$ cat src/rtl/btn_pkg.sv
// Shared types and constants for the front-panel button controller.
package btn_pkg;

  // History pattern that marks a fresh press: two high samples after a low one.
  localparam logic [1:0] H_PRESS_NEW = 2'b11;
  localparam logic       H_PRESS_OLD = 1'b0;

  function automatic int unsigned BTN_ID_W(input int unsigned n);
    return (n < 2) ? 1 : $clog2(n);
  endfunction

endpackage

$ cat src/rtl/btn_sample_cell.sv
// Per-button sample history and press detector.
module btn_sample_cell
  import btn_pkg::*;
(
  input  logic clk,
  input  logic rst,
  input  logic sample_tick,
  input  logic eval_tick,
  input  logic btn_raw,
  output logic press
);

  logic [2:0] h;

  // Newest sample enters at bit 2; press is evaluated one cycle after the shift.
  always_ff @(posedge clk or posedge rst) begin
    if (rst) begin
      h     <= '0;
      press <= 1'b0;
    end else begin
      if (sample_tick) h <= {btn_raw, h[2:1]};
      press <= eval_tick && (h[2:1] == H_PRESS_NEW) && (h[0] == H_PRESS_OLD);
    end
  end

endmodule

$ cat src/rtl/btn_event_sched.sv
// Button front end: sample divider, per-button debounce cells, round-robin
// press arbiter and a small event FIFO with a valid/ready output.
module btn_event_sched
  import btn_pkg::*;
#(
  parameter int unsigned N_BTN      = 4,
  parameter int unsigned SAMPLE_DIV = 100000,
  parameter int unsigned FIFO_DEPTH = 4
) (
  input  logic                       clk,
  input  logic                       rst,
  input  logic [N_BTN-1:0]           btn_raw,
  output logic                       evt_valid,
  output logic [BTN_ID_W(N_BTN)-1:0] evt_id,
  input  logic                       evt_ready,
  output logic                       ovf,
  input  logic                       ovf_clr,
  output logic                       sample_tick
);

  localparam int unsigned ID_W  = BTN_ID_W(N_BTN);
  localparam int unsigned DIV_W = $clog2(SAMPLE_DIV);
  localparam int unsigned PTR_W = $clog2(FIFO_DEPTH);
  localparam int unsigned CNT_W = PTR_W + 1;

  logic [DIV_W-1:0] div_cnt;
  logic             eval_tick;
  logic [N_BTN-1:0] press;
  logic [N_BTN-1:0] pend;
  logic [N_BTN-1:0] clr;
  logic [N_BTN-1:0] drop;
  logic [ID_W-1:0]  last;
  logic [ID_W-1:0]  cand;
  logic [ID_W-1:0]  gnt_id;
  logic             gnt_found;
  logic             gnt;

  logic [ID_W-1:0]  mem [FIFO_DEPTH];
  logic [PTR_W-1:0] wr_ptr;
  logic [PTR_W-1:0] rd_ptr;
  logic [PTR_W-1:0] rd_ptr_n;
  logic [CNT_W-1:0] count;
  logic [CNT_W-1:0] count_n;
  logic [ID_W-1:0]  head_n;
  logic             full;
  logic             pop;

  // Sample divider; the tick is registered one count early so it lines up with SAMPLE_DIV-1.
  always_ff @(posedge clk or posedge rst) begin
    if (rst) begin
      div_cnt     <= '0;
      sample_tick <= 1'b0;
      eval_tick   <= 1'b0;
    end else begin
      div_cnt     <= (div_cnt == DIV_W'(SAMPLE_DIV - 1)) ? '0 : div_cnt + DIV_W'(1);
      sample_tick <= (div_cnt == DIV_W'(SAMPLE_DIV - 2));
      eval_tick   <= sample_tick;
    end
  end

  for (genvar i = 0; i < N_BTN; i++) begin : g_cell
    btn_sample_cell u_cell (
      .clk         (clk),
      .rst         (rst),
      .sample_tick (sample_tick),
      .eval_tick   (eval_tick),
      .btn_raw     (btn_raw[i]),
      .press       (press[i])
    );
  end

  // Round-robin search starting one past the last granted button.
  always_comb begin
    gnt_found = 1'b0;
    gnt_id    = '0;
    cand      = '0;
    for (int unsigned k = 0; k < N_BTN; k++) begin
      cand = ID_W'((32'(last) + k + 1) % N_BTN);
      if (!gnt_found && pend[cand]) begin
        gnt_found = 1'b1;
        gnt_id    = cand;
      end
    end
  end

  assign full = (count == CNT_W'(FIFO_DEPTH));
  assign gnt  = gnt_found && !full;
  assign pop  = evt_valid && evt_ready;

  always_comb begin
    clr = '0;
    if (gnt) clr[gnt_id] = 1'b1;
  end

  assign drop = press & pend & ~clr;

  always_ff @(posedge clk or posedge rst) begin
    if (rst) begin
      pend <= '0;
      last <= ID_W'(N_BTN - 1);
      ovf  <= 1'b0;
    end else begin
      pend <= press | (pend & ~clr);
      if (gnt) last <= gnt_id;
      if (|drop)        ovf <= 1'b1;
      else if (ovf_clr) ovf <= 1'b0;
    end
  end

  // Next head: bypass the pushed id when it lands in an otherwise empty FIFO.
  always_comb begin
    count_n  = count + CNT_W'(gnt) - CNT_W'(pop);
    rd_ptr_n = rd_ptr + PTR_W'(pop);
    head_n   = '0;
    if (count_n != '0) begin
      if (gnt && (count == CNT_W'(pop))) head_n = gnt_id;
      else                               head_n = mem[rd_ptr_n];
    end
  end

  always_ff @(posedge clk or posedge rst) begin
    if (rst) begin
      for (int i = 0; i < FIFO_DEPTH; i++) mem[i] <= '0;
      wr_ptr    <= '0;
      rd_ptr    <= '0;
      count     <= '0;
      evt_valid <= 1'b0;
      evt_id    <= '0;
    end else begin
      if (gnt) begin
        mem[wr_ptr] <= gnt_id;
        wr_ptr      <= wr_ptr + PTR_W'(1);
      end
      rd_ptr    <= rd_ptr_n;
      count     <= count_n;
      evt_valid <= (count_n != '0);
      evt_id    <= head_n;
    end
  end

endmodule
$ cat config.mk
export PLATFORM = asap7
export DESIGN_NAME = btn_event_sched
export DESIGN_NICKNAME = d
export VERILOG_FILES = /design/src/rtl/btn_pkg.sv /design/src/rtl/btn_sample_cell.sv /design/src/rtl/btn_event_sched.sv
export SDC_FILE = /design/constraint.sdc
export NUM_CORES = 1
export LEC_CHECK = 0
export ABC_CLOCK_PERIOD_IN_PS = 320
export BUFFER_PORTS_ARGS = -buffer_cell BUFx4_ASAP7_75t_R
export CORE_ASPECT_RATIO = 1.25
export CORE_MARGIN = 1.5
export CORE_UTILIZATION = 40
export CORNER = TC
export CTS_CLUSTER_SIZE = 16
export DETAILED_ROUTE_END_ITERATION = 12
export PLACE_DENSITY = 0.7
export SLEW_MARGIN = 10
export SYNTH_ARGS = -nofsm -noshare
export SYNTH_HDL_FRONTEND = slang
export SYNTH_SLANG_ARGS = --single-unit
$ cat constraint.sdc
# times in ps, capacitances in fF
create_clock -name clk -period 320 [get_ports clk]
set_input_delay 16 -clock clk [delete_from_list [all_inputs] [get_ports clk]]
set_output_delay 16 -clock clk [all_outputs]
set_load 2 [all_outputs]
$ cat asap7_excerpts/config.mk
# Excerpt of asap7/config.mk
# A value set with ?= is a default, which the design's own settings replace.
export DONT_USE_CELLS          = *x1p*_ASAP7* *xp*_ASAP7*
export DONT_USE_CELLS          += SDF* ICG*
export IO_PLACER_H             ?= M4
export IO_PLACER_V             ?= M5
export PLACE_DENSITY ?= 0.60
export MIN_ROUTING_LAYER       ?= M2
export MIN_CLK_ROUTING_LAYER   ?= M4
export MAX_ROUTING_LAYER       ?= M7
$ cat asap7_excerpts/tech.lef
# Excerpt of asap7/lef/asap7_tech_1x_201209.lef
LAYER M2
  TYPE ROUTING ;
  DIRECTION HORIZONTAL ;
  WIDTH 0.018 ;
  PITCH 0.045 0.036 ;
END M2
LAYER M3
  TYPE ROUTING ;
  DIRECTION VERTICAL ;
  PITCH 0.036 ;
  WIDTH 0.018 ;
END M3
LAYER M4
  TYPE ROUTING ;
  DIRECTION HORIZONTAL ;
  PITCH 0.048 ;
  WIDTH 0.024 ;
END M4
LAYER M5
  TYPE ROUTING ;
  DIRECTION VERTICAL ;
  PITCH 0.048 ;
  WIDTH 0.024 ;
END M5
LAYER M6
  TYPE ROUTING ;
  DIRECTION HORIZONTAL ;
  PITCH 0.064 ;
  WIDTH 0.032 ;
END M6
LAYER M7
  TYPE ROUTING ;
  DIRECTION VERTICAL ;
  PITCH 0.064 ;
  WIDTH 0.032 ;
  TYPE ROUTING ;
  DIRECTION VERTICAL ;
END M7
# Excerpt of asap7/lef/asap7sc7p5t_28_R_1x_220121a.lef
SITE asap7sc7p5t
  CLASS CORE ;
  SIZE 0.054 BY 0.270 ;
END asap7sc7p5t
$ cat asap7_excerpts/setRC.tcl
# Excerpt of asap7/setRC.tcl
# Resistance in kohm and capacitance in fF, per um of wire. Final timing uses extracted values instead.
set_layer_rc -layer M2 -resistance 4.62311E-02 -capacitance 1.84542E-01
set_layer_rc -layer M3 -resistance 3.63251E-02 -capacitance 1.53955E-01
set_layer_rc -layer M4 -resistance 2.03083E-02 -capacitance 1.89434E-01
set_layer_rc -layer M5 -resistance 1.93005E-02 -capacitance 1.71593E-01
set_layer_rc -layer M6 -resistance 1.18619E-02 -capacitance 1.76146E-01
set_layer_rc -layer M7 -resistance 1.25311E-02 -capacitance 1.47030E-01
set_wire_rc -signal -resistance 3.23151E-02 -capacitance 1.73323E-01
set_wire_rc -clock -resistance 5.13971E-02 -capacitance 1.44549E-01
$ cat asap7_excerpts/cells.lib
/* Parts of the Liberty data used for synthesis and timing (excerpt, values as in the source). It
   holds, for a selection of cell families, the type with the most instances after synthesis (run
   1). It also covers part of the worst setup path after synthesis (run 1). Some of that path's arcs
   have their delay table, with only the index points near the path's slews and loads. Where several
   tables fit an arc's edges, the slowest sets its delay; tables that set no delay on this path are
   left out. The other tables are samples, cut to their first index points. All files have the units
   and conditions of the first. Everything else is left out. */
/* asap7/lib/NLDM/asap7sc7p5t_INVBUF_RVT_TT_nldm_220122.lib.gz */
library (asap7sc7p5t_INVBUF_RVT_TT_nldm_211120) {
  delay_model : table_lookup;
  capacitive_load_unit (1,ff);
  leakage_power_unit : "1pW";
  time_unit : "1ps";
  voltage_unit : "1V";
  input_threshold_pct_fall : 50;
  input_threshold_pct_rise : 50;
  nom_temperature : 25;
  nom_voltage : 0.7;
  output_threshold_pct_fall : 50;
  output_threshold_pct_rise : 50;
  slew_lower_threshold_pct_fall : 10;
  slew_lower_threshold_pct_rise : 10;
  slew_upper_threshold_pct_fall : 90;
  slew_upper_threshold_pct_rise : 90;
  operating_conditions (PVT_0P7V_25C) {
    process : 1;
    temperature : 25;
    voltage : 0.7;
  }
  cell (INVx1_ASAP7_75t_R) {
    area : 0.04374;
    leakage_power () {
      value : 51.1588;
    }
    pin (Y) {
      direction : output;
      function : "!A";
    }
    pin (A) {
      direction : input;
      capacitance : 0.619928;
    }
  }
}
/* asap7/lib/NLDM/asap7sc7p5t_OA_RVT_TT_nldm_211120.lib.gz */
library (asap7sc7p5t_OA_RVT_TT_nldm_211120) {
  cell (OA21x2_ASAP7_75t_R) {
    area : 0.10206;
    leakage_power () {
      value : 177.822;
    }
    pin (Y) {
      direction : output;
      function : "(A1 * B) + (A2 * B)";
    }
    pin (A1) {
      direction : input;
      capacitance : 0.554684;
    }
    pin (A2) {
      direction : input;
      capacitance : 0.584891;
    }
    pin (B) {
      direction : input;
      capacitance : 0.572654;
    }
  }
}
/* asap7/lib/NLDM/asap7sc7p5t_SEQ_RVT_TT_nldm_220123.lib */
library (asap7sc7p5t_SEQ_RVT_TT_nldm_220123) {
  lu_table_template (delay_template_7x7) {
    variable_1 : input_net_transition;
    variable_2 : total_output_net_capacitance;
  }
  power_lut_template (passive_power_template_7x1) {
    variable_1 : input_transition_time;
  }
  cell (DFFASRHQNx1_ASAP7_75t_R) {
    area : 0.37908;
    leakage_power () {
      value : 288.555;
    }
    pin (QN) {
      direction : output;
      function : "IQN";
      timing () {
        related_pin : "CLK";
        timing_sense : non_unate;
        timing_type : rising_edge;
        cell_fall (delay_template_7x7) {
          index_1 ("5, 10");
          index_2 ("2.88, 5.76");
          values ( \
            "67.2161, 80.6453", \
            "68.9454, 82.3745" \
          );
        }
      }
    }
    pin (CLK) {
      direction : input;
      capacitance : 0.462899;
      internal_power () {
        when : "(!D * !RESETN * !SETN * !QN)";
        rise_power (passive_power_template_7x1) {
          index_1 ("5, 10, 20");
          values ( \
            "0.267014, 0.264108, 0.259228" \
          );
        }
      }
    }
    pin (D) {
      direction : input;
      capacitance : 0.561679;
    }
    pin (RESETN) {
      direction : input;
      capacitance : 0.73979;
    }
    pin (SETN) {
      direction : input;
      capacitance : 1.07945;
    }
    ff (IQN,IQNN) {
      clear : "!SETN";
      clocked_on : "CLK";
      next_state : "!D";
      preset : "!RESETN";
    }
  }
}
/* asap7/lib/NLDM/asap7sc7p5t_SIMPLE_RVT_TT_nldm_211120.lib.gz */
library (asap7sc7p5t_SIMPLE_RVT_TT_nldm_211120) {
  lu_table_template (delay_template_7x7_x1) {
    variable_1 : input_net_transition;
    variable_2 : total_output_net_capacitance;
  }
  cell (AND2x2_ASAP7_75t_R) {
    area : 0.08748;
    pin (Y) {
      direction : output;
      function : "(A * B)";
      timing () {
        related_pin : "B";
        timing_sense : positive_unate;
        timing_type : combinational;
        cell_rise (delay_template_7x7_x1) {
          index_1 ("5, 10, 20");
          index_2 ("1.44, 2.88, 5.76");
          values ( \
            "19.3874, 22.9997, 29.2926", \
            "21.042, 24.6474, 30.9179", \
            "24.0901, 27.6689, 33.958" \
          );
        }
      }
    }
    pin (A) {
      direction : input;
      capacitance : 0.483326;
    }
    pin (B) {
      direction : input;
      capacitance : 0.526322;
    }
  }
  cell (NAND2x1_ASAP7_75t_R) {
    area : 0.08748;
    leakage_power () {
      value : 91.2355;
    }
    pin (Y) {
      direction : output;
      function : "(!A) + (!B)";
    }
    pin (A) {
      direction : input;
      capacitance : 0.990183;
    }
    pin (B) {
      direction : input;
      capacitance : 0.990331;
    }
  }
  cell (OR3x1_ASAP7_75t_R) {
    area : 0.08748;
    leakage_power () {
      value : 98.7865;
    }
    pin (Y) {
      direction : output;
      function : "(A) + (B) + (C)";
    }
    pin (A) {
      direction : input;
      capacitance : 0.591509;
    }
    pin (B) {
      direction : input;
      capacitance : 0.553062;
    }
    pin (C) {
      direction : input;
      capacitance : 0.553348;
    }
  }
  cell (OR4x1_ASAP7_75t_R) {
    area : 0.10206;
    pin (Y) {
      direction : output;
      function : "(A) + (B) + (C) + (D)";
      timing () {
        related_pin : "D";
        timing_sense : positive_unate;
        timing_type : combinational;
        cell_fall (delay_template_7x7_x1) {
          index_1 ("20, 40");
          index_2 ("1.44, 2.88, 5.76");
          values ( \
            "43.6281, 50.2253, 61.2706", \
            "47.0284, 53.5922, 64.6341" \
          );
        }
      }
    }
    pin (A) {
      direction : input;
      capacitance : 0.596175;
    }
    pin (B) {
      direction : input;
      capacitance : 0.551855;
    }
    pin (C) {
      direction : input;
      capacitance : 0.547777;
    }
    pin (D) {
      direction : input;
      capacitance : 0.567232;
    }
  }
  cell (OR5x1_ASAP7_75t_R) {
    area : 0.11664;
    pin (Y) {
      direction : output;
      function : "(A) + (B) + (C) + (D) + (E)";
      timing () {
        related_pin : "A";
        timing_sense : positive_unate;
        timing_type : combinational;
        cell_fall (delay_template_7x7_x1) {
          index_1 ("20, 40, 80, 160");
          index_2 ("1.44, 2.88");
          values ( \
            "44.2094, 51.4692", \
            "49.4377, 56.6735", \
            "58.7202, 66.1094", \
            "72.0429, 79.4528" \
          );
        }
      }
      timing () {
        related_pin : "E";
        timing_sense : positive_unate;
        timing_type : combinational;
        cell_fall (delay_template_7x7_x1) {
          index_1 ("10, 20, 40");
          index_2 ("1.44, 2.88, 5.76");
          values ( \
            "51.051, 58.3369, 70.1981", \
            "52.9409, 60.2208, 72.0801", \
            "56.1852, 63.4548, 75.3126" \
          );
        }
      }
    }
    pin (A) {
      direction : input;
      capacitance : 0.516661;
    }
    pin (B) {
      direction : input;
      capacitance : 0.469667;
    }
    pin (C) {
      direction : input;
      capacitance : 0.468006;
    }
    pin (D) {
      direction : input;
      capacitance : 0.468636;
    }
    pin (E) {
      direction : input;
      capacitance : 0.505944;
    }
  }
  cell (XNOR2x1_ASAP7_75t_R) {
    area : 0.17496;
    pin (Y) {
      direction : output;
      function : "(A * B) + (!A * !B)";
      timing () {
        related_pin : "B";
        timing_sense : negative_unate;
        timing_type : combinational;
        when : "!A";
        cell_rise (delay_template_7x7_x1) {
          index_1 ("10, 20, 40");
          index_2 ("0.72, 1.44");
          values ( \
            "11.5028, 14.4283", \
            "13.9732, 17.0987", \
            "17.5456, 21.2578" \
          );
        }
      }
    }
    pin (A) {
      direction : input;
      capacitance : 1.51956;
    }
    pin (B) {
      direction : input;
      capacitance : 1.51635;
    }
  }
}
== Word level (Yosys, flattened, before mapping) ==
Cells that the tools add are included.

* Bits in registers: 60
* Input bits: 8
* Output and inout port bits: 5

* $add $sub $neg: 11
* Order comparisons: 9
* Equal/unequal tests: 8
* Muxes and demuxes: 30
* Bitwise operators: 11
* Reduce and logical (&&, ||, !) cells: 23

{| class="wikitable"
|+ Operator list
! cell !! number
|-
| $eq A17 B17 Y1 const B || 2
|-
| $mux W2 || 9
|-
| $add A17 B1 Y17 const B || 1
|-
| $mux W17 || 1
|-
| $logic_and A1 B1 Y1 || 16
|-
| $lt A2 B3 Y1 const B || 5
|-
| $and A4 B4 Y4 || 3
|-
| $mux W1 || 11
|-
| $add A2 B1 Y2 const B || 5
|-
| $bmux W1 S2 || 4
|-
| $bwmux W8 || 1
|-
| $eq A2 B2 Y1 const B || 4
|-
| $ge A3 B3 Y1 const B || 2
|-
| $not A2 Y3 || 2
|-
| $add A2 B2 Y2 const B || 2
|-
| $bmux W2 S2 || 1
|-
| $demux W2 S2 || 1
|-
| $logic_not A1 Y1 || 4
|-
| $mux W4 || 1
|-
| $not A1 Y1 || 4
|-
| $not A4 Y4 || 1
|-
| $or A4 B4 Y4 || 1
|-
| $reduce_or A4 Y1 || 1
|-
| $add A3 B1 Y3 || 1
|-
| 9 further kinds || 9
|}

== Depth between registers and ports, before layout ==
Gate-level depths: netlist (run 1).

* Depth after elaboration: 22
* Mapped depth: 9

== By module ==
Synthesis (run 1) repeated with hierarchy kept, for this count alone.

* Cells, all modules: 293
* Area total of the unflattened synthesis: 43.959 µm²

{| class="wikitable"
|+ Modules (own cells, without submodules)
! module !! instances !! cells an instance !! area an instance (µm²) !! sequential area each (µm²)
|-
| btn_event_sched || 1 || 221 || 33.869 || 16.680
|-
| btn_sample_cell || 4 || 18 || 2.522 || 1.516
|}

== Least setup slack after synthesis (run 1) ==
No wires, ideal clock.

* Path kind: register to register
* Start point: reg div_cnt[0]
* End point: reg div_cnt[16]
* Library setup time: 18.8 ps
* Arrival time: 332.2 ps
* Required time: 301.2 ps
* Setup slack: -31.0 ps
* Stages on the path, launching flop included: 7
* Clock period less this slack: 351.0 ps
* Cells stage by stage: DFFASRHQNx1 -> OR5x1 -> OR5x1 -> OR4x1 -> OR5x1 -> XNOR2x1 -> AND2x2

* Cells in the longest elaborated chain, start to end: 2
* Elaborated cells on any way between the ends: 3
* Those cells by class: add/sub: 1; eq/ne: 1; mux: 1

{| class="wikitable"
|+ RTL lines
! element !! RTL line !! source
|-
| start: declaration || btn_event_sched.sv:26 || <nowiki>logic [DIV_W-1:0] div_cnt;</nowiki>
|-
| start signal: assignment || btn_event_sched.sv:55 || <nowiki>div_cnt <= (div_cnt == DIV_W'(SAMPLE_DIV - 1)) ? '0 : div_cnt + DIV_W'(1);</nowiki>
|-
| $add A17 B1 Y17 / $eq A17 B17 Y1 (equally long branches) || btn_event_sched.sv:55 ||
|-
| $mux W17 (*) || btn_event_sched.sv:55 ||
|}

Every way passes the cells marked *; elsewhere a longest branch is shown, timed or not.
A chain may end at the register's enable or synchronous reset.

== Worst setup path in the final report (run 1) ==
* Start point: reg evt_valid
* End point: reg evt_id[0]

* Elaborated cells on any way between the ends: 12
* Those cells by class: add/sub: 2; eq/ne: 1; mux: 5; bitwise: 1; reduce/logical: 3

{| class="wikitable"
|+ RTL lines
! element !! RTL line !! source
|-
| start: declaration || btn_event_sched.sv:13 || <nowiki>output logic evt_valid,</nowiki>
|-
| start signal: assignment || btn_event_sched.sv:136 || <nowiki>evt_valid <= (count_n != '0);</nowiki>
|-
| $logic_and A1 B1 Y1 || btn_event_sched.sv:88 || <nowiki>assign pop = evt_valid && evt_ready;</nowiki>
|-
| $sub A3 B1 Y3 || btn_event_sched.sv:112 || <nowiki>count_n = count + CNT_W'(gnt) - CNT_W'(pop);</nowiki>
|-
| via count_n[2] || btn_event_sched.sv:43 || <nowiki>logic [CNT_W-1:0] count_n;</nowiki>
|-
| $reduce_bool A3 Y1 || btn_event_sched.sv:115 || <nowiki>if (count_n != '0) begin</nowiki>
|-
| $mux W2 || btn_event_sched.sv:115 ||
|-
| via head_n[0] || btn_event_sched.sv:44 || <nowiki>logic [ID_W-1:0] head_n;</nowiki>
|-
| end signal: assignment || btn_event_sched.sv:137 || <nowiki>evt_id <= head_n;</nowiki>
|-
| end: declaration || btn_event_sched.sv:14 || <nowiki>output logic [BTN_ID_W(N_BTN)-1:0] evt_id,</nowiki>
|}

The timed path passes the listed nets, and every way through them passes these cells. The select of a mux whose other input is x is not followed.

== Cells and area after synthesis (run 1), for the excerpt's cell types ==
{| class="wikitable"
|+ Instances and area
! cell type !! number !! area of all instances (µm²)
|-
| DFFASRHQNx1 || 60 || 22.745
|-
| INVx1 || 45 || 1.968
|-
| NAND2x1 || 28 || 2.449
|-
| OA21x2 || 17 || 1.735
|-
| OR3x1 || 15 || 1.312
|-
| AND2x2 || 13 || 1.137
|-
| OR4x1 || 7 || 0.714
|-
| OR5x1 || 5 || 0.583
|-
| XNOR2x1 || 1 || 0.175
|-
| types not in the excerpt (17) || 81 || 9.200
|-
| all cells || 272 || 42.020
|}

== Worst setup path after synthesis (run 1), arc by arc ==
No wires, ideal clock.

* Path kind: register to register
* Clock arrival at the launching flip-flop: 0.0 ps

{| class="wikitable"
|+ Arc by arc
! cell type !! arc !! edge in and out !! input slew (ps) !! fanout !! output load (fF) !! arc delay (ps) !! output arrival (ps)
|-
| DFFASRHQNx1 || CLK->QN || rise->fall || 0.0 || 6 || 4.28 || 72.0 || 72.0
|-
| OR5x1 || A->Y || fall->fall || 47.0 || 4 || 2.23 || 55.1 || 127.1
|-
| OR5x1 || E->Y || fall->fall || 27.3 || 4 || 2.63 || 60.1 || 187.2
|-
| OR4x1 || D->Y || fall->fall || 29.9 || 4 || 2.98 || 52.3 || 239.5
|-
| OR5x1 || E->Y || fall->fall || 29.7 || 2 || 2.11 || 57.9 || 297.3
|-
| XNOR2x1 || B->Y || fall->rise || 26.5 || 1 || 0.53 || 14.2 || 311.6
|-
| AND2x2 || B->Y || rise->rise || 15.8 || 1 || 0.56 || 20.6 || 332.2
|}

* Arrival time: 332.2 ps
* Required time: 301.2 ps
* Setup slack: -31.0 ps

==> results.md, run 1 <==
- Status: finished, final reports clean
- Root buf cell: BUFx4
- Vias in the first global route: 2595
- Die width: ~12 µm
- Post-DRT Antenna Nets: 0
- Crit-path max cell delay: 62 ps
- Worst-path cell with the longest stage delay: DFFASRHQNx1
- Critical path class: reg -> reg
- Top post-synthesis cells by area: DFFASRHQNx1, NAND2x1, INVx1
- Fin nets: a little under 400
- Drt first pass iters: 3
- Hold Fails Final Rpt: 0
- Initial Util: 0.416
- Critical path buffers and inverters: 1
- Distinct cells, synth: 26
- CTS Buf Count: 9
- CTS tree: done
- Via count: 2700
- Row count: 41
- Register-to-Register Path Depth: 9
- Die ar.: approximately 180 µm²
- Worst setup EP type: flop
- Clock Sinks: 60
- CP top delay family: XOR/XNOR gates
- M2 wire length: ~250 µm
- Reg2reg end: evt_id[0]
- Final TNS setup: 0 ps
- Max Slew Vio Count: 0
- Slew margin rel.: 0.461
- Yosys top cell area share: 0.541
- Via/cell ratio: 5.77
- Type of the worst min-delay path: in -> reg
- Register-to-register setup slack: about 0.9 ps
- Leak: 39.4 nW
- Endpoints failing setup: 0
- Post-Layout Cell Count: roughly 470
- Final WL: approximately 660 µm
- H-tree depth: 3
- Setup crit end: evt_id[0]
- Min Tclk post-route: approximately 320 ps
- Mapped Area: 42.0 µm²
- Largest net degree at the start of global routing: 39
- Syn_area_per_cell: between 0.15 and 0.2 µm²
- CTS resizes: 0
- Most used cell, CP: XNOR2x2
- PwrDens: 8740 mW/mm²
- WL M4: roughly 46 µm
- Clk slew on worst S/H paths: ~21 ps
- WP data required: between 300 and 400 ps
- Yosys reg bits: 60
- Iteration-0 DRC Markers: roughly 120
- Total power: roughly 460 µW
- GRT Util Overall: 0.0481
- M3 Wirelength: around 350 µm
- Sequential area share after synthesis: 0.541
- CP Depth: 9
- Fillers: 529
- Area growth syn-to-layout: 24.5%
- WP data arrival: ~370 ps
- Residual DRC: 0
- GRT overflow: 0
- Worst-Skew Late Latency: between 60 and 70 ps
- Tightest Pin Transition: between 150 and 200 ps
- IO buf count: 12
- Die Y: 14.5 µm
- Final period utilization: 0.997
- Cells after Synth: roughly 270
- Hold slack: between 4 and 5 ps
- F_max: ~3.1 GHz
- Io pins: 13
- First-pass GRT wire length: between 1000 and 1500 µm
- RD Place Congestion: 0.533
- Startpoint types: flop
- Drt wl/cell: between 1 and 1.5 µm
- Worst IR drop on VDD: about 0.0031 V
- Critical Path Fanout Max: 3
- Crit. Startpoint: evt_valid
- Number of synthesis warnings: 1
- Critical Path, Cell by Cell: INVx2 -> AND2x4 -> XNOR2x2 -> AND2x4 -> FAx1 -> XNOR2x2 -> XNOR2x2 -> OR3x1 -> OA211x2
- Cell taking the most area after synthesis: DFFASRHQNx1
- Diode count: 0
- DP HPWL: around 480 µm
- R2R Path Start: evt_valid
- CTS max path bufs: 2
- Layout cell share with drive strength beyond 1: 0.306
- RSZ-0062 raised after global routing: true
- Maxcap violations: 0
- Core area: 101 µm²
- Dpl cells: 442
- Clk_skew: 3.96 ps
==> per-stage QoR <==
step / setup slack, ps / utilization / area (µm²)
2_1_floorplan: -28.1 / - / 44.7
3_3_place_gp: 5.55 / 0.495 / 50.0
3_5_place_dp: 3.34 / 0.495 / 50.0
4_1_cts: 0.943 / 0.517 / 52.2
5_1_grt: -5.95 / 0.518 / 52.3
6_report: 0.894 / 0.518 / 52.3
==> flip-flops by register name (all words and copies together) (netlist names), 3 cells and up <==
name	cells
mem	8
g_cell.u_cell.h	12
g_cell.u_cell.press	4
div_cnt	17
count	3
pend	4
==> area by class of cell <==
cell class              count  area [µm²]  area share
well taps                  82        2.39      0.0457
clock buffers              11        1.20      0.0228
clock inverters             5       0.423     0.00808
multi-input cells         162        17.1       0.327
repair buffers             43        3.86      0.0738
flip-flops and latches     60        22.7       0.435
tie cells                  60        2.62      0.0502
inverters                  45        2.00      0.0382
==> cell usage in the layout (no fill, tap or decap), drive strengths merged <==
cell and instances:
OR5 5, AO21 13, INV 50, XOR2 6, TIEHI 60, AOI211 4
AND2 13, OR3 15, FA 1, NOR3 1, NAND2 28, AOI21 3
AND4 7, NOR2 7, AND3 7, OR2 5, OA21 17, OR4 7
OA211 6, AO33 1, DFFASRHQN 60, BUF 54, OA33 1, OAI21 6
XNOR2 9
==> per-layer routing <==
layer	vias to the layer above	share of wire	GRT usage
M4	15	0.070	0.0162
M7	-	0	0
M6	0	0	0
M2	1527	0.38	0.100
M3	101	0.53	0.104
M5	0	0.017	0.0138
M1	1057	-	-
==> worst min-delay path: cells and delay by family <==
family,cells,cell delay (ps)
buf+inv,1,19
simple gates,2,45
==> synth_stat cells (all sizes together) <==
cell type,count
OAI21,6
XOR2,6
OR3,15
AOI211,4
NOR2,7
OR4,7
OA211,6
TIEHI,1
NAND2,28
AO21,13
NOR3,1
AND3,7
AND4,7
OA33,1
DFFASRHQN,60
OR5,5
BUF,4
OR2,5
OA21,17
AND2,13
INV,45
AOI21,3
XNOR2,9
FA,1
AO33,1
==> power by group <==
part / switching (mW) / internal, mW
logic: 0.0635 / 0.0701
registers: 0.00706 / 0.156
clock network: 0.0865 / 0.0738
total: 0.157 / 0.300
==> cells by family (layout without fill, tap and decap cells) <==
kind of cell	Yosys count	count (layout)	share of synthesized area
AO/OA/AOI/OAI	51	51	0.134
XOR/XNOR	15	15	0.0576
adder cells (fa/ha/maj)	1	1	0.00486
buffers and inverters	49	104	0.0538
flip-flops	60	60	0.541
other	1	60	0.00104
AND/OR/NAND/NOR	95	95	0.208
==> how the worst min path moves through the flow <==
| stage | cells after the start | from | end | slack (ps) |
|---|---|---|---|---|
| floorplan | 1 | btn_raw[0] | g_cell[0].u_cell.h[2] | 23 |
| global placement | 2 | btn_raw[2] | g_cell[2].u_cell.h[2] | 47 |
| detailed placement | 2 | btn_raw[0] | g_cell[0].u_cell.h[2] | 48 |
| CTS | 3 | ovf_clr | ovf | 4 |
| global route | 3 | ovf_clr | ovf | 2 |
| finish | 3 | ovf_clr | ovf | 4 |
==> repair_timing <==
| action | CTS | global route |
|---|---|---|
| pin swaps | 1 | 1 |
| gates cloned | 0 | 0 |
| hold buffers | 9 | 0 |
| endpoints found under the setup margin | 2 | 3 |
| hold endpoints to repair | 12 | 0 |
| setup buffers | 0 | 1 |
No activity file was read; power rests on OpenSTA's default activity.
==> inputs of run 2 (changes only) <==
--- a/config.mk
+++ b/config.mk
@@ -13,7 +13,7 @@
 export CORNER = TC
 export CTS_CLUSTER_SIZE = 16
 export DETAILED_ROUTE_END_ITERATION = 12
-export PLACE_DENSITY = 0.7
+export PLACE_DENSITY = 0.6
 export SLEW_MARGIN = 10
 export SYNTH_ARGS = -nofsm -noshare
 export SYNTH_HDL_FRONTEND = slang
==> run 2 against run 1 <==
Effect of this change: the run now ends with setup timing unresolved; setup slack lost 1.5 ps; critical path depth is the same; via count shrank 2.8%; first-iteration DRC count shrank 55%.
==> results.md, run 2 (synthesized netlist as in run 1, its figures left out) <==
- GRT Util Overall: 0.0476 (-0.000501)
- F_max: 3.12 GHz (-0.48%)
- CTS tree: done
- Core area: 101 µm² (unchanged)
- Clk_skew: 3.60 ps (-0.363 ps)
- Layout cell share with drive strength beyond 1: 0.306 (unchanged)
- Root buf cell: BUFx4
- Crit. Startpoint: evt_valid
- Clock Sinks: 60 (unchanged)
- Clk slew on worst S/H paths: 21 ps (about the same)
- Initial Util: 0.416 (unchanged)
- Worst IR drop on VDD: 0.00289 V (-7.8%)
- Row count: 41 (unchanged)
- Largest net degree at the start of global routing: 25 (-36%)
- CTS max path bufs: 2 (unchanged)
- Dpl cells: 442 (unchanged)
- RSZ-0062 raised after global routing: true
- Diode count: 0 (unchanged)
- Top flop regs: div_cnt x17, g_cell.u_cell.h x12, mem x8
- PwrDens: 9000 mW/mm² (+3.1%)
- Post-DRT Antenna Nets: 0 (unchanged)
- Critical path class: reg -> reg
- Worst setup EP type: flop
- Hold path startpoint: ovf_clr
- Leak: 39.9 nW (+1.0%)
- Critical Path Fanout Max: 3 (unchanged)
- Final period utilization: 1.00 (+0.00482)
- Io pins: 13 (unchanged)
- Die width: 12.2 µm (unchanged)
- Tightest Pin Transition: 109 ps (-63.0 ps)
- Type of the worst min-delay path: in -> reg
- Die Y: 14.5 µm (unchanged)
- Min Tclk post-route: 321 ps (+1.54 ps)
- Via/cell ratio: 5.61 (-2.8%)
- Setup ws final: -0.649 ps (-1.54 ps)
- Startpoint types: flop
- Top reg by flops: div_cnt
- Max Slew Vio Count: 0 (unchanged)
- RD Place Congestion: 0.504 (-5.4%)
- CTS Buf Count: 9 (unchanged)
- Fillers: 546 (+3.2%)
- Drt first pass iters: 4 (+1)
- Failing checks: setup timing
- Worst-Skew Late Latency: 61 ps (about the same)
- Largest register FFs: 17 (unchanged)
- Final Util: 0.520 (+0.00245)
- Maxcap violations: 0 (unchanged)
- First-pass GRT wire length: 1110 µm (-2.0%)
- Most frequent cells in the layout: DFFASRHQNx1, TIEHIx1, INVx1
- Post-Layout Cell Count: 468 (unchanged)
- Slew margin rel.: 0.658 (+0.197)
- Vias in the first global route: 2522 (-2.8%)
- Die ar.: 176 µm² (unchanged)
- DP HPWL: 474 µm (-2.1%)
- Fin nets: 391 (+0.26%)
- Drt wl/cell: 1.36 µm (-2.9%)
- Hold Fails Final Rpt: 0 (unchanged)
- WP data required: 375 ps (about the same)
- H-tree depth: 3 (unchanged)
- Area growth syn-to-layout: 25.1%
- Endpoints failing setup: 2 (+2)
- Iteration-0 DRC Markers: 53 (-55%)
- Status: finished with violations
- CTS resizes: 0 (unchanged)
- WP data arrival: 376 ps (about the same)
- R2R Path Start: evt_valid
- GRT overflow: 0 (unchanged)
- Residual DRC: 0 (unchanged)
- IO buf count: 12 (unchanged)
- Final WL: 638 µm (-2.9%)
- Via count: 2625 (-2.8%)
run 2: metal layers:
layer | up-vias | global-route usage | routed length [µm]
M7 | - | 0 | 0
M3 | 90 | 0.0977 | 326
M4 | 14 | 0.0175 | 45
M5 | 0 | 0.0177 | 17
M1 | 1058 | - | -
M2 | 1463 | 0.100 | 248
M6 | 0 | 0 | 0
run 2: final cells by class:
| class | count | area [µm²] | area share |
|---|---|---|---|
| inverters | 45 | 2.00 | 0.0380 |
| well taps | 82 | 2.39 | 0.0455 |
| multi-input cells | 162 | 17.1 | 0.325 |
| flip-flops and latches | 60 | 22.7 | 0.433 |
| clock buffers | 13 | 1.68 | 0.0319 |
| repair buffers | 44 | 3.88 | 0.0738 |
| clock inverters | 2 | 0.175 | 0.00333 |
| tie cells | 60 | 2.62 | 0.0499 |
run 2: stage by stage:
stage	hold WS [ps]	area, µm²	power (mW)	setup WS [ps]	setup TNS (ps)
finish	5.00	52.6	0.473	-0.649	-1.21
global route	0.825	52.6	0.492	-7.25	-14.2
CTS	0.410	52.5	0.477	0.716	0
detailed placement	47.5	49.9	0.296	1.27	0
global placement	47.2	49.9	0.295	4.56	0
floorplan	23.1	44.7	0.267	-28.1	-76.9
run 2: worst paths after layout:
kind,end,slack [ps],depth (start not counted)
worst max-delay path,evt_id[1],-0.6,9
worst min-delay path,ovf,5,3
worst max register to register,evt_id[1],-0.6,9
worst min register to register,pend[1],54,1
max in group asynchronous,div_cnt[5],214,5
min in group asynchronous,div_cnt[1],17,4
run 2: critical path, stage by stage, from the launching register on:
cell and delay, ps:
DFFASRHQNx1 62, INVx2 13, AND2x4 20, XNOR2x2 37, AND2x4 21, FAx1 22
XNOR2x2 40, XNOR2x2 27, OR3x1 33, OA211x2 37
run 2: repair_timing:
action                     CTS  global route
pin swaps                    2             1
hold endpoints to repair    24             6
gates cloned                 0             0
setup endpoints to repair    3             3
setup buffers                1             0
hold buffers                 9             1
run 2: report_power, final:
part / switching [mW] / internal, mW
clock network: 0.0803 / 0.100
registers: 0.00727 / 0.156
logic: 0.0615 / 0.0680
